[src/rtl/gemm_seq_pkg.sv]
`default_nettype none
// ============================================================================
// Module   : gemm_seq_pkg
// Brief    : Shared state encoding and defaults for the tile-GEMM sequencer
// Revision : 1.0
// ============================================================================
package gemm_seq_pkg;

    localparam int c_row_w             = 16;
    localparam int c_result_skip_def   = 1;
    localparam int c_drain_timeout_def = 64;

    typedef enum logic [2:0] {
        IDLE   = 3'd0,
        LOAD_W = 3'd1,
        START  = 3'd2,
        STREAM = 3'd3,
        DRAIN  = 3'd4,
        DONE   = 3'd5
    } seq_state_t;

endpackage
`default_nettype wire

[src/rtl/seq_skid_reg.sv]
`default_nettype none
// ============================================================================
// Module   : seq_skid_reg
// Brief    : One-entry holding register between the act buffer and the array
// Revision : 1.0
// ============================================================================
module seq_skid_reg #(
    parameter int WIDTH = 32
) (
    input  logic             clk,
    input  logic             rst_n,
    input  logic             flush,
    input  logic             in_valid,
    input  logic [WIDTH-1:0] in_data,
    output logic             out_valid,
    output logic [WIDTH-1:0] out_data,
    input  logic             out_ready
);

    logic             r_full;
    logic [WIDTH-1:0] r_data;

    // Fresh read data passes straight through; it is only parked when refused.
    assign out_valid = r_full | in_valid;
    assign out_data  = r_full ? r_data : (in_valid ? in_data : '0);

    always_ff @(posedge clk or negedge rst_n) begin
        if (!rst_n) begin
            r_full <= 1'b0;
            r_data <= '0;
        end else if (flush) begin
            r_full <= 1'b0;
        end else if (out_valid && !out_ready) begin
            r_full <= 1'b1;
            r_data <= out_data;
        end else begin
            r_full <= 1'b0;
        end
    end

endmodule
`default_nettype wire

[src/rtl/gemm_tile_sequencer.sv]
`default_nettype none
// ============================================================================
// Module   : gemm_tile_sequencer
// Brief    : Weight load, start, act streaming and result write-back for one tile
// Revision : 1.0
// ============================================================================
module gemm_tile_sequencer
    import gemm_seq_pkg::*;
#(
    parameter int ARRAY_SIZE    = 4,
    parameter int DATA_WIDTH    = 8,
    parameter int ACC_WIDTH     = 32,
    parameter int ADDR_WIDTH    = 10,
    parameter int RESULT_SKIP   = c_result_skip_def,
    parameter int DRAIN_TIMEOUT = c_drain_timeout_def
) (
    input  logic                             clk,
    input  logic                             rst_n,
    input  logic                             cmd_valid,
    output logic                             cmd_ready,
    input  logic [15:0]                      cmd_m_rows,
    input  logic [ADDR_WIDTH-1:0]            cmd_w_base,
    input  logic [ADDR_WIDTH-1:0]            cmd_a_base,
    input  logic [ADDR_WIDTH-1:0]            cmd_c_base,
    output logic                             wb_rd_en,
    output logic [ADDR_WIDTH-1:0]            wb_rd_addr,
    input  logic [ARRAY_SIZE*DATA_WIDTH-1:0] wb_rd_data,
    output logic                             ab_rd_en,
    output logic [ADDR_WIDTH-1:0]            ab_rd_addr,
    input  logic [ARRAY_SIZE*DATA_WIDTH-1:0] ab_rd_data,
    output logic                             cb_wr_en,
    output logic [ADDR_WIDTH-1:0]            cb_wr_addr,
    output logic [ARRAY_SIZE*ACC_WIDTH-1:0]  cb_wr_data,
    output logic                             sa_start,
    output logic                             sa_clear_acc,
    output logic [15:0]                      sa_cfg_k_tiles,
    output logic                             sa_weight_load_en,
    output logic [$clog2(ARRAY_SIZE)-1:0]    sa_weight_load_col,
    output logic [ARRAY_SIZE*DATA_WIDTH-1:0] sa_weight_load_data,
    output logic                             sa_act_valid,
    output logic [ARRAY_SIZE*DATA_WIDTH-1:0] sa_act_data,
    input  logic                             sa_act_ready,
    input  logic                             sa_result_valid,
    input  logic [ARRAY_SIZE*ACC_WIDTH-1:0]  sa_result_data,
    output logic                             sa_result_ready,
    output logic                             busy,
    output logic                             done,
    output logic                             error
);

    localparam int c_col_w = $clog2(ARRAY_SIZE);
    localparam int c_vec_w = ARRAY_SIZE * DATA_WIDTH;

    seq_state_t              r_state, w_next;
    logic [c_row_w-1:0]      r_m_rows;
    logic [ADDR_WIDTH-1:0]   r_w_base, r_a_base, r_c_base;
    logic [c_row_w-1:0]      r_issue_cnt, r_xfer_cnt, r_res_cnt, r_skip_cnt, r_idle_cnt;
    logic                    r_wload_en;
    logic [c_col_w-1:0]      r_wload_col;
    logic                    r_ab_rvld;
    logic                    r_error;

    logic w_accept, w_xfer, w_collect, w_skip, w_cb_write, w_res_last, w_timeout;
    logic w_skid_flush, w_skid_in_valid;

    assign w_accept   = (r_state == IDLE) && cmd_valid;
    assign w_xfer     = sa_act_valid && sa_act_ready;
    assign w_collect  = ((r_state == STREAM) || (r_state == DRAIN)) && sa_result_valid;
    assign w_skip     = r_skip_cnt < c_row_w'(RESULT_SKIP);
    assign w_cb_write = w_collect && !w_skip;
    assign w_res_last = w_cb_write && (r_res_cnt == r_m_rows - c_row_w'(1));

    assign cmd_ready           = (r_state == IDLE);
    assign busy                = (r_state != IDLE);
    assign done                = (r_state == DONE);
    assign sa_start            = (r_state == START);
    assign sa_clear_acc        = (r_state == START);
    assign sa_cfg_k_tiles      = 16'(ARRAY_SIZE);
    assign sa_result_ready     = 1'b1;
    assign error               = r_error;
    assign wb_rd_addr          = r_w_base + ADDR_WIDTH'(r_issue_cnt);
    assign ab_rd_addr          = r_a_base + ADDR_WIDTH'(r_issue_cnt);
    assign cb_wr_en            = w_cb_write;
    assign cb_wr_addr          = r_c_base + ADDR_WIDTH'(r_res_cnt);
    assign cb_wr_data          = w_cb_write ? sa_result_data : '0;
    assign sa_weight_load_en   = r_wload_en;
    assign sa_weight_load_col  = r_wload_col;
    assign sa_weight_load_data = r_wload_en ? wb_rd_data : '0;

    always_ff @(posedge clk or negedge rst_n) begin
        if (!rst_n) r_state <= IDLE;
        else        r_state <= w_next;
    end

    always_comb begin
        w_next    = r_state;
        wb_rd_en  = 1'b0;
        ab_rd_en  = 1'b0;
        w_timeout = 1'b0;
        case (r_state)
            IDLE: begin
                if (cmd_valid) w_next = (cmd_m_rows == 16'd0) ? DONE : LOAD_W;
            end
            LOAD_W: begin
                wb_rd_en = r_issue_cnt < c_row_w'(ARRAY_SIZE);
                if (r_wload_en && (r_wload_col == c_col_w'(ARRAY_SIZE - 1))) w_next = START;
            end
            START: w_next = STREAM;
            STREAM: begin
                // A refused row blocks further reads so nothing is dropped or duplicated.
                ab_rd_en = (r_issue_cnt < r_m_rows) && (!sa_act_valid || sa_act_ready);
                if (w_res_last)
                    w_next = DONE;
                else if (w_xfer && (r_xfer_cnt == r_m_rows - c_row_w'(1)))
                    w_next = DRAIN;
            end
            DRAIN: begin
                if (w_res_last) begin
                    w_next = DONE;
                end else if (!sa_result_valid && (r_idle_cnt == c_row_w'(DRAIN_TIMEOUT - 1))) begin
                    w_next    = DONE;
                    w_timeout = 1'b1;
                end
            end
            DONE:    w_next = IDLE;
            default: w_next = IDLE;
        endcase
    end

    always_ff @(posedge clk or negedge rst_n) begin
        if (!rst_n) begin
            r_m_rows    <= '0;
            r_w_base    <= '0;
            r_a_base    <= '0;
            r_c_base    <= '0;
            r_issue_cnt <= '0;
            r_xfer_cnt  <= '0;
            r_res_cnt   <= '0;
            r_skip_cnt  <= '0;
            r_idle_cnt  <= '0;
            r_wload_en  <= 1'b0;
            r_wload_col <= '0;
            r_ab_rvld   <= 1'b0;
            r_error     <= 1'b0;
        end else begin
            if (w_accept) begin
                r_m_rows    <= cmd_m_rows;
                r_w_base    <= cmd_w_base;
                r_a_base    <= cmd_a_base;
                r_c_base    <= cmd_c_base;
                r_issue_cnt <= '0;
                r_xfer_cnt  <= '0;
                r_res_cnt   <= '0;
                r_skip_cnt  <= '0;
                r_idle_cnt  <= '0;
                r_error     <= 1'b0;
            end else begin
                // The read counter is shared by the weight and activation phases.
                if (wb_rd_en || ab_rd_en)  r_issue_cnt <= r_issue_cnt + c_row_w'(1);
                else if (r_state == START) r_issue_cnt <= '0;
                if (w_xfer) r_xfer_cnt <= r_xfer_cnt + c_row_w'(1);
                if (w_collect) begin
                    if (w_skip) r_skip_cnt <= r_skip_cnt + c_row_w'(1);
                    else        r_res_cnt  <= r_res_cnt + c_row_w'(1);
                end
                if ((r_state == DRAIN) && !sa_result_valid) r_idle_cnt <= r_idle_cnt + c_row_w'(1);
                else                                        r_idle_cnt <= '0;
                if (w_timeout) r_error <= 1'b1;
            end
            r_wload_en  <= wb_rd_en;
            r_wload_col <= c_col_w'(r_issue_cnt);
            r_ab_rvld   <= ab_rd_en;
        end
    end

    assign w_skid_flush    = (r_state != STREAM);
    assign w_skid_in_valid = r_ab_rvld && (r_state == STREAM);

    seq_skid_reg #(
        .WIDTH (c_vec_w)
    ) u_act_skid (
        .clk       (clk),
        .rst_n     (rst_n),
        .flush     (w_skid_flush),
        .in_valid  (w_skid_in_valid),
        .in_data   (ab_rd_data),
        .out_valid (sa_act_valid),
        .out_data  (sa_act_data),
        .out_ready (sa_act_ready)
    );

endmodule
`default_nettype wire

[config.mk]
export PLATFORM = ihp-sg13g2
export DESIGN_NAME = gemm_tile_sequencer
export DESIGN_NICKNAME = d
export VERILOG_FILES = /design/src/rtl/gemm_seq_pkg.sv /design/src/rtl/seq_skid_reg.sv /design/src/rtl/gemm_tile_sequencer.sv
export SDC_FILE = /design/constraint.sdc
export NUM_CORES = 1
export LEC_CHECK = 0
export BUFFER_PORTS_ARGS = -buffer_cell sg13g2_buf_2
export CAP_MARGIN = 10
export CORE_UTILIZATION = 38
export DETAILED_ROUTE_END_ITERATION = 8
export PLACE_DENSITY = 0.68
export SYNTH_ARGS = -nofsm -noshare
export SYNTH_HDL_FRONTEND = slang
export SYNTH_SLANG_ARGS = --single-unit
[constraint.sdc]
create_clock -name clk -period 2.25 [get_ports clk]
set_input_delay 0.225 -clock clk [delete_from_list [all_inputs] [get_ports clk]]
set_output_delay 0.225 -clock clk [all_outputs]
set_load 0.005 [all_outputs]
[ihp-sg13g2_excerpts/config.mk]
# Some lines of ihp-sg13g2/config.mk
# A value set with ?= is a default, which the design's own settings replace.
export DONT_USE_CELLS += \
sg13g2_lgcp_1 \
sg13g2_sighold \
sg13g2_slgcp_1 \
sg13g2_dfrbp_2
export MIN_ROUTING_LAYER    ?= Metal2
export MAX_ROUTING_LAYER    ?= Metal5
[ihp-sg13g2_excerpts/tech.lef]
# Some lines of ihp-sg13g2/lef/sg13g2_tech.lef
LAYER Metal2
  TYPE ROUTING ;
  DIRECTION VERTICAL ;
  PITCH 0.48 ;
  WIDTH 0.20 ;
END Metal2
LAYER Metal3
  TYPE ROUTING ;
  DIRECTION HORIZONTAL ;
  PITCH 0.42 ;
  WIDTH 0.20 ;
END Metal3
LAYER Metal4
  TYPE ROUTING ;
  DIRECTION VERTICAL ;
  PITCH 0.48 ;
  WIDTH 0.20 ;
END Metal4
LAYER Metal5
  TYPE ROUTING ;
  DIRECTION HORIZONTAL ;
  PITCH 0.42 ;
  WIDTH 0.20 ;
END Metal5
# Some lines of ihp-sg13g2/lef/sg13g2_stdcell.lef
SITE CoreSite
  CLASS CORE ;
  SIZE 0.48 BY 3.78 ;
END CoreSite
[ihp-sg13g2_excerpts/setRC.tcl]
# Some lines of ihp-sg13g2/setRC.tcl
# Resistance in kohm and capacitance in pF, per um of wire. Final timing uses extracted values instead.
set_layer_rc -layer Metal2 -resistance 2.53519E-03 -capacitance 1.69121E-04
set_layer_rc -layer Metal3 -resistance 1.54329E-03 -capacitance 1.82832E-04
set_layer_rc -layer Metal4 -resistance 6.31424E-04 -capacitance 1.66454E-04
set_layer_rc -layer Metal5 -resistance 6.84051E-04 -capacitance 8.57431E-05
set_wire_rc -signal -resistance 2.07259E-03 -capacitance 1.73072E-04
set_wire_rc -clock -resistance 2.48603E-03 -capacitance 1.44812E-04
[ihp-sg13g2_excerpts/cells.lib]
/* Excerpt of the cell library that the flow read, with its values unchanged. Cells: for some kinds
   of gate, the type with the most instances after synthesis. It also covers part of the worst setup
   path after layout. Some of that path's arcs have their delay table, with only the index points
   near the path's slews and loads. Of an arc's conditions, only those that set its delay on the
   path are kept. The other tables are samples, cut to their first index points. Everything else is
   left out. */
/* ihp-sg13g2/lib/sg13g2_stdcell_typ_1p20V_25C.lib */
library (sg13g2_stdcell_typ_1p20V_25C) {
  delay_model : table_lookup;
  capacitive_load_unit (1,pf);
  leakage_power_unit : "1pW";
  time_unit : "1ns";
  voltage_unit : "1V";
  nom_temperature : 25;
  nom_voltage : 1.2;
  operating_conditions (sg13g2_stdcell_typ_1p20V_25C) {
    process : 1;
    temperature : 25;
    voltage : 1.2;
  }
  lu_table_template (TIMING_DELAY_7x7ds1) {
    variable_1 : input_net_transition;
    variable_2 : total_output_net_capacitance;
  }
  power_lut_template (passive_POWER_7x1ds1) {
    variable_1 : input_transition_time;
  }
  cell (sg13g2_a221oi_1) {
    area : 14.5152;
    pin (Y) {
      direction : "output";
      function : "!((A1*A2)+(B1*B2)+C1)";
      timing () {
        related_pin : "C1";
        timing_sense : negative_unate;
        timing_type : combinational;
        when : "(!A1 * !A2 * B1 * !B2)";
        cell_fall (TIMING_DELAY_7x7ds1) {
          index_1 ("0.0966, 0.174");
          index_2 ("0.001, 0.0234");
          values ( \
            "0.0502462, 0.123242", \
            "0.0637931, 0.158347" \
          );
        }
      }
    }
    pin (A1) {
      direction : "input";
      capacitance : 0.00296655;
    }
    pin (A2) {
      direction : "input";
      capacitance : 0.00300247;
    }
    pin (B1) {
      direction : "input";
      capacitance : 0.00292453;
    }
    pin (B2) {
      direction : "input";
      capacitance : 0.00302059;
    }
    pin (C1) {
      direction : "input";
      capacitance : 0.0028559;
    }
  }
  cell (sg13g2_and2_1) {
    area : 9.072;
    cell_leakage_power : 137.61;
    pin (X) {
      direction : "output";
      function : "(A*B)";
    }
    pin (A) {
      direction : "input";
      capacitance : 0.00254256;
    }
    pin (B) {
      direction : "input";
      capacitance : 0.00253612;
    }
  }
  cell (sg13g2_buf_1) {
    area : 7.2576;
    cell_leakage_power : 110.317;
    pin (X) {
      direction : "output";
      function : "A";
      timing () {
        related_pin : "A";
        timing_sense : positive_unate;
        timing_type : combinational;
        cell_rise (TIMING_DELAY_7x7ds1) {
          index_1 ("0.0186, 0.0966");
          index_2 ("0.001, 0.0234, 0.039");
          values ( \
            "0.0497009, 0.115315, 0.158891", \
            "0.0829743, 0.149228, 0.192875" \
          );
        }
      }
    }
    pin (A) {
      direction : "input";
      capacitance : 0.00226339;
    }
  }
  cell (sg13g2_dfrbpq_1) {
    area : 48.9888;
    cell_leakage_power : 510.516;
    pin (Q) {
      direction : "output";
      function : "IQ";
    }
    pin (CLK) {
      direction : "input";
      capacitance : 0.00276968;
      internal_power () {
        rise_power (passive_POWER_7x1ds1) {
          index_1 ("0.0186, 0.0966");
          values ( \
            "0.0110468, 0.0106605" \
          );
        }
      }
    }
    pin (D) {
      direction : "input";
      capacitance : 0.00141962;
    }
    pin (RESET_B) {
      direction : "input";
      capacitance : 0.00508666;
    }
    ff (IQ,IQN) {
      clear : "RESET_B'";
      clocked_on : "CLK";
      next_state : "D";
    }
  }
  cell (sg13g2_o21ai_1) {
    area : 9.072;
    pin (Y) {
      direction : "output";
      function : "!((A1+A2)*B1)";
      timing () {
        related_pin : "B1";
        timing_sense : negative_unate;
        timing_type : combinational;
        when : "(!A1 * A2)";
        cell_fall (TIMING_DELAY_7x7ds1) {
          index_1 ("0.0186, 0.0966, 0.174");
          index_2 ("0.001, 0.0234");
          values ( \
            "0.0305325, 0.125421", \
            "0.0513187, 0.164905", \
            "0.0623565, 0.198658" \
          );
        }
      }
    }
    pin (A1) {
      direction : "input";
      capacitance : 0.00337155;
    }
    pin (A2) {
      direction : "input";
      capacitance : 0.0033406;
    }
    pin (B1) {
      direction : "input";
      capacitance : 0.00320963;
    }
  }
  cell (sg13g2_xnor2_1) {
    area : 14.5152;
    pin (Y) {
      direction : "output";
      function : "!(A^B)";
      timing () {
        related_pin : "A";
        timing_sense : positive_unate;
        timing_type : combinational;
        when : "B";
        cell_rise (TIMING_DELAY_7x7ds1) {
          index_1 ("0.0186, 0.0966, 0.174");
          index_2 ("0.001, 0.0234");
          values ( \
            "0.0729248, 0.140903", \
            "0.10391, 0.172873", \
            "0.125105, 0.195179" \
          );
        }
      }
    }
    pin (A) {
      direction : "input";
      capacitance : 0.00562179;
    }
    pin (B) {
      direction : "input";
      capacitance : 0.00508831;
    }
  }
}
# Word-level counts from Yosys, hierarchy flattened
# Index checks and enable logic that the tools add are counted.
# word_totals
register_bits,167
in_bits,243
out_inout_bits,252
elab_cells,110
# op_classes
addsub,9
order_cmp,3
n_eq_ne,15
mux,34
n_bitwise,2
reduce_logical,31
# ops
op,count
$mux W16,13
$mux W128,1
$mux W32,3
$add A16 B1 Y16 const B,5
$eq A16 B16 Y1,2
$add A10 B10 Y10,3
$mux W3,7
$eq A16 B6 Y1 const B,1
$logic_not A16 Y1,1
$lt A16 B1 Y1 const B,1
$lt A16 B16 Y1,1
$lt A16 B3 Y1 const B,1
$sub A16 B1 Y16 const B,1
$pmux W3 S5,1
$logic_and A1 B1 Y1,12
$mux W1,9
$reduce_bool A2 Y1,4
$eq A3 B2 Y1 const B,2
$eq A3 B3 Y1 const B,2
$ne A2 B2 Y1 const B,3
$ne A3 B2 Y1 const B,2
$reduce_and A2 Y1,3
$reduce_bool A3 Y1,2
$logic_not A1 Y1,4
8 further kinds,10

# Longest topological paths before layout
# depth
ltp_word,10
depth_mapped,13
depth_no_buf,9

# Cells and area by module
# From an unflattened synthesis, not the netlist that was laid out.
# hier_totals
cells_unflattened,1409
area_unflattened_um2,20587.5
# by_module_without_submodules
module,n_inst,cells_each,area_per_inst_um2,seq_area_each_um2
gemm_tile_sequencer,1,1229,17412.3,6564.5
seq_skid_reg,1,180,3175.2,1616.6

# Worst setup path before layout
# OpenSTA, ideal clock, no wires.
# synth_timing
path_kind,register to register
startpoint,register r_state[2]
endpoint,register r_xfer_cnt[15]
setup_time_ns,0.122
t_arrival_ns,1.702
t_required_ns,2.128
setup_slack_ns,0.426
stages_incl_launch_ff,14
path_buffers,4
period_less_slack_ns,1.824
path_cell_list,dfrbpq_1 -> buf_16 -> nand3b_1 -> buf_4 -> o21ai_1 -> nand4_1 -> nor2_2 -> and4_1 -> buf_8 -> and4_1 -> buf_8 -> nand4_1 -> nand3_1 -> o21ai_1
# synth_between
elab_chain_cells,5
word_cells_on_any_way,8
cone_classes,eq/ne: 1; mux: 1; bitwise: 1; reduce/logical: 5
# synth_lines
element,line_no,source
"start, declared",gemm_tile_sequencer.sv:54,"seq_state_t r_state, w_next;"
"start signal, assigned",gemm_tile_sequencer.sv:92,else r_state <= w_next;
$eq A3 B2 Y1,gemm_tile_sequencer.sv:177,assign w_skid_in_valid = r_ab_rvld && (r_state == STREAM);
$logic_and A1 B1 Y1,gemm_tile_sequencer.sv:177,
$or A1 B1 Y1,seq_skid_reg.sv:24,assign out_valid = r_full | in_valid;
net sa_act_valid,gemm_tile_sequencer.sv:40,"output logic sa_act_valid,"
$logic_and A1 B1 Y1,gemm_tile_sequencer.sv:67,assign w_xfer = sa_act_valid && sa_act_ready;
$reduce_bool A2 Y1 (no source line),n/a,
"end signal, assigned",gemm_tile_sequencer.sv:161,if (w_xfer) r_xfer_cnt <= r_xfer_cnt + c_row_w'(1);
"end, declared",gemm_tile_sequencer.sv:57,"logic [c_row_w-1:0] r_issue_cnt, r_xfer_cnt, r_res_cnt, r_skip_cnt, r_idle_cnt;"
# The timed path passes the listed nets, and every way through them passes these cells.
# A chain may end at the register's enable or synchronous reset.

# Final worst setup path
# layout_timing
startpoint,register r_issue_cnt[1]
endpoint,output port wb_rd_addr[6]
# layout_between
elab_chain_cells,1
# layout_lines
element,line_no,source
"start, declared",gemm_tile_sequencer.sv:57,
"start signal, assigned",gemm_tile_sequencer.sv:159,if (wb_rd_en || ab_rd_en) r_issue_cnt <= r_issue_cnt + c_row_w'(1);
$add A10 B10 Y10,gemm_tile_sequencer.sv:81,assign wb_rd_addr = r_w_base + ADDR_WIDTH'(r_issue_cnt);
"end, declared",gemm_tile_sequencer.sv:26,"output logic [ADDR_WIDTH-1:0] wb_rd_addr,"
# No other way between the ends.

# The excerpt's cells in the synthesized netlist
# synth_cells_by_type
lib_cell,count,total_area_um2
and2_1,196,1778.1
dfrbpq_1,167,8181.1
buf_1,116,841.9
o21ai_1,83,753.0
xnor2_1,76,1103.2
a221oi_1,11,159.7
other types (29),638,6646.5
all cells,1287,19463.4

# Cell delays on the worst setup path of the routed design
# Extracted parasitics: loads include the wires, and delays are computed at the effective capacitance, not at the whole load.
# layout_path_start
path_kind,register to output
launch_clk_at_ns,0.3658
# layout_arcs
lib_cell,arc,edge_in_out,input_wire_delay_ns,input_transition_ns,fanout,load_cap_pF,arc_delay_ns
dfrbpq_2,CLK->Q,rise->fall,0.0000,0.0270,4,0.0235,0.2012
buf_8,A->X,fall->fall,0.0005,0.0486,7,0.0297,0.0874
a22oi_1,A2->Y,fall->rise,0.0002,0.0269,3,0.0129,0.1339
a221oi_1,C1->Y,rise->fall,0.0002,0.1450,1,0.0085,0.0875
nor4_2,A->Y,fall->rise,0.0001,0.1018,2,0.0199,0.2513
buf_2,A->X,rise->rise,0.0005,0.2199,3,0.0114,0.1448
buf_1,A->X,rise->rise,0.0001,0.0420,2,0.0110,0.0890
a21o_1,A2->X,rise->rise,0.0001,0.0535,1,0.0040,0.1092
o21ai_1,B1->Y,rise->fall,0.0000,0.0340,2,0.0129,0.0869
a21oi_1,A2->Y,fall->rise,0.0002,0.0971,1,0.0066,0.1173
xnor2_1,A->Y,rise->rise,0.0001,0.0847,1,0.0065,0.1162
buf_2,A->X,rise->rise,0.0001,0.0903,1,0.0080,0.1013
# layout_capture
t_arrival_ns,1.8939
t_required_ns,2.0250
setup_slack_ns,0.1311

==> qor.txt <==
Part of the power in combinational logic = 10.5%
Die W = 261.3 um
Final net count = 2086
Largest delay share family, worst path = compound AO/OA/AOI/OAI gates
IO Pins = 495
Max-fanout violation count = 1
Pwr dens = 314.7 mW/mm^2
CTS buffer count = 49
Wire length on Metal2 = 26990 um
Number of max-cap violations = 0
Register area share after synthesis = 42.03%
Most frequent cell after synthesis = and2_1
Synth cell types = 35
N_taps = 0
Area leader, netlist = dfrbpq_1
FMAX = 471.9 MHz
CP max stage cell = nor4_2
LEAKAGE = 1701 nW
Slew HR = 83.46%
FP Rows = 59
First-pass DRT Iterations = 5
Antenna Cells = 0
GR Overflow Total = 0
R2R depth = 10
Clock transition at path regs = 0.03 ns
Worst IR Drop VDD = 27.42 mV
Least-Margin Pin Slew = 0.4148 ns
Synth top area cells = dfrbpq_1 42%, and2_1 9.1%, mux2_1 6.8%, xnor2_1 5.7%, buf_1 4.3%
Die H = 261.3 um
YS warnings = 1
ANT nets after route = 0
Critical path arrival = 1.89 ns
Psw = 0.001461 W
Flop pwr share = 51.1%
Cell depth of the worst setup path = 11
First-pass GRT wire length = 79980 um
FF-to-FF End = r_issue_cnt[15]
Core Util, Final = 51.02%
Drt wl/cell = 29.69 um
Reg-to-Reg Start = r_issue_cnt[0]
Root Buffer = buf_8
Period utilization = 94.17%
Clock Sinks = 167
Vias in the first global route = 10.46k
Via count = 10.65k
Avg Inst Size Synth = 15.12 sq um
Tmin final = 2.119 ns
# setup viols final = 0
Global-route usage over all layers = 10.16%
Worst Setup EP = wb_rd_addr[6]
R2R setup slack = 0.33 ns
Critical Path Start = r_issue_cnt[1]
GP Congestion = 0.7087
CP endpoint kind = primary output
Largest net degree at the start of global routing = 17
Seq cells post-synth = 167
Global-route Metal4 utilization = 0.3411%
Layout cell share with drive strength beyond 1 = 30.84%
Post-DP HPWL = 46310 um
CP most frequent cell = buf_2
Startpoint Class = flop
Vias per cell = 5.760
Initial DRC Count = 600
CP Buf/Inv Count = 4
WL Metal3 = 25050 um
Crit-path max FO = 7
Top FF cell, synth = dfrbpq_1
Top cells by count, synth = 196 x and2_1, 167 x dfrbpq_1, 116 x buf_1
Synthesized area = 0.01946 sq mm
Final slew viol count = 0
CP cell instances = buf_8 > a22oi_1 > a221oi_1 > nor4_2 > buf_2 > buf_1 > a21o_1 > o21ai_1 > a21oi_1 > xnor2_1 > buf_2
Die ar. = 0.06829 sq mm
Required time of the worst setup path = 2.03 ns
Top Usage Layer GRT = Metal2
Htree depth = 5
Crit path kind = reg2out
Worst clock skew = 0.01097 ns
Metal2 Use GR = 24.85%
Cell Int Power = 0.006614 W
Metal3 usage = 16.26%
Area grow syn2layout = 31.88%
Synthesized netlist cell count = 1287
Clock share of power = 38.4%
CP max stage delay = 0.25 ns
Worst Hold Class = in2reg
Routed wl Metal4 = 2697 um
Post-Layout Cell Count = 1848
Violated checks = fanout limit
Share of the synthesized area in the top cell type = 42.03%
Outcome = complete, but fails checks
Number of buffers added on ports = 477
Dpl cells = 1771
Max clock buf depth = 3
Core area = 0.05031 sq mm
Overall power = 0.008077 W
Sw Ratio = 18.09%
Clock Latency Late Sink = 0.37 ns
Starting Density = 38.69%
Final Hold Fails = 0
CTS tree = built
Routed wire length = 54870 um
Antenna violations before repair = 0
DRC Markers = 0
through the flow:
stage / setup TNS [ns] / instance area [sq um] / hold WS (ns) / setup slack, ns
global route: -0.003399 / 25670 / 0.001927 / -0.002669
global placement: 0 / 23750 / 0.2638 / 0.3264
CTS: 0 / 25440 / 0.0003896 / 0.004944
floorplan: 0 / 19570 / 0.2078 / 0.4259
finish: 0 / 25670 / 0.03163 / 0.1311
detailed placement: 0 / 23750 / 0.2655 / 0.2603
kinds of logic after synthesis:
family / after synthesis / synth area share (%)
AND/OR/NAND/NOR: 527 / 24.49
buffers and inverters: 206 / 7.514
AO/OA/AOI/OAI: 179 / 9.166
flip-flops: 167 / 42.03
XOR/XNOR: 133 / 9.919
multiplexers: 73 / 6.805
other: 2 / 0.07458
tightest hold or removal path, delay by kind of cell:
kind                   cells  cell delay [ns]
AND/OR/NAND/NOR            1             0.04
buffers and inverters      1             0.06
AO/OA/AOI/OAI              1             0.04
layout make-up:
class,count,area [sq um]
Clock inverter,7,38.10
Fill cell,2936,24640
Inverter,75,410.1
Multi-Input combinational cell,912,9905
Timing Repair Buffer,621,5501
Clock buffer,49,1504
Sequential cell,167,8188
Tie cell,17,123.4
power groups by stage:
stage,clock [W],combinational (W),sequential (W)
after floorplan,0,0.000414,0.00410
after global placement,0,0.000822,0.00416
after detailed placement,0,0.000830,0.00416
after CTS,0.00315,0.000842,0.00412
after global routing,0.00328,0.000928,0.00414
final,0.00310,0.000847,0.00413
flip-flops by register name, indices dropped and copies added, names as in the netlist:
name and count:
r_idle_cnt 16, sa_weight_load_col 2, r_m_rows 16, r_res_cnt 16, r_w_base 10, u_act_skid.r_data 32
u_act_skid.r_full 1, error 1, sa_weight_load_en 1, r_issue_cnt 16, r_xfer_cnt 16, r_state 3
r_skip_cnt 16, r_ab_rvld 1, r_c_base 10, r_a_base 10
layout by cell type (no fill, tap or decap), types with 3 or more instances in the layout:
| cell | Yosys | routed |
|---|---|---|
| nand3_1 | 30 | 30 |
| xor2_1 | 57 | 57 |
| a22oi_1 | 38 | 38 |
| or3_1 | 6 | 6 |
| o21ai_1 | 83 | 83 |
| buf_16 | 1 | 16 |
| dlygate4sd3_1 | 0 | 7 |
| nor3_2 | 1 | 4 |
| nor4_2 | 3 | 8 |
| a21oi_1 | 38 | 35 |
| nand2b_1 | 20 | 20 |
| nor2b_1 | 13 | 13 |
| dfrbpq_1 | 167 | 163 |
| buf_8 | 2 | 35 |
| or2_1 | 9 | 8 |
| nor2_1 | 96 | 95 |
| and4_1 | 10 | 10 |
| and2_1 | 196 | 196 |
| dfrbpq_2 | 0 | 4 |
| buf_2 | 10 | 495 |
| nor4_1 | 27 | 22 |
| a21o_1 | 9 | 9 |
| nand4_1 | 18 | 18 |
| or4_1 | 5 | 5 |
| xnor2_1 | 76 | 76 |
| inv_1 | 75 | 81 |
| mux2_1 | 73 | 73 |
| nand3b_1 | 6 | 6 |
| nor3_1 | 19 | 16 |
| a21oi_2 | 0 | 3 |
| tielo | 1 | 15 |
| nand2_1 | 62 | 62 |
| buf_1 | 116 | 117 |
| a221oi_1 | 11 | 11 |
| and3_1 | 5 | 4 |
worst min-delay path by stage:
| stage | cells past startpoint | from | to |
|---|---|---|---|
| final | 3 | cmd_w_base[2] | r_w_base[2] |
| after detailed placement | 1 | r_skip_cnt[12] | r_skip_cnt[12] |
| after global routing | 2 | cmd_c_base[4] | r_c_base[4] |
| after global placement | 1 | r_skip_cnt[6] | r_skip_cnt[6] |
| after CTS | 3 | cmd_w_base[2] | r_w_base[2] |
| after floorplan | 0 | r_issue_cnt[1] | sa_weight_load_col[1] |
timing repair:
item,4_1_cts,5_1_grt
pin swaps,4,16
setup buffers,2,12
gates resized for setup,5,33
endpoints found under the setup margin,39,95
endpoints found under the hold margin,7,0
hold buffers,7,0
metal layers:
metal | vias to the layer above | part of all wire, %
Metal1 | 5485 | -
Metal5 | - | 0.24
Metal3 | 276 | 46
Metal4 | 6 | 4.9
Metal2 | 4878 | 49
Power figures use the tool's default switching activity.
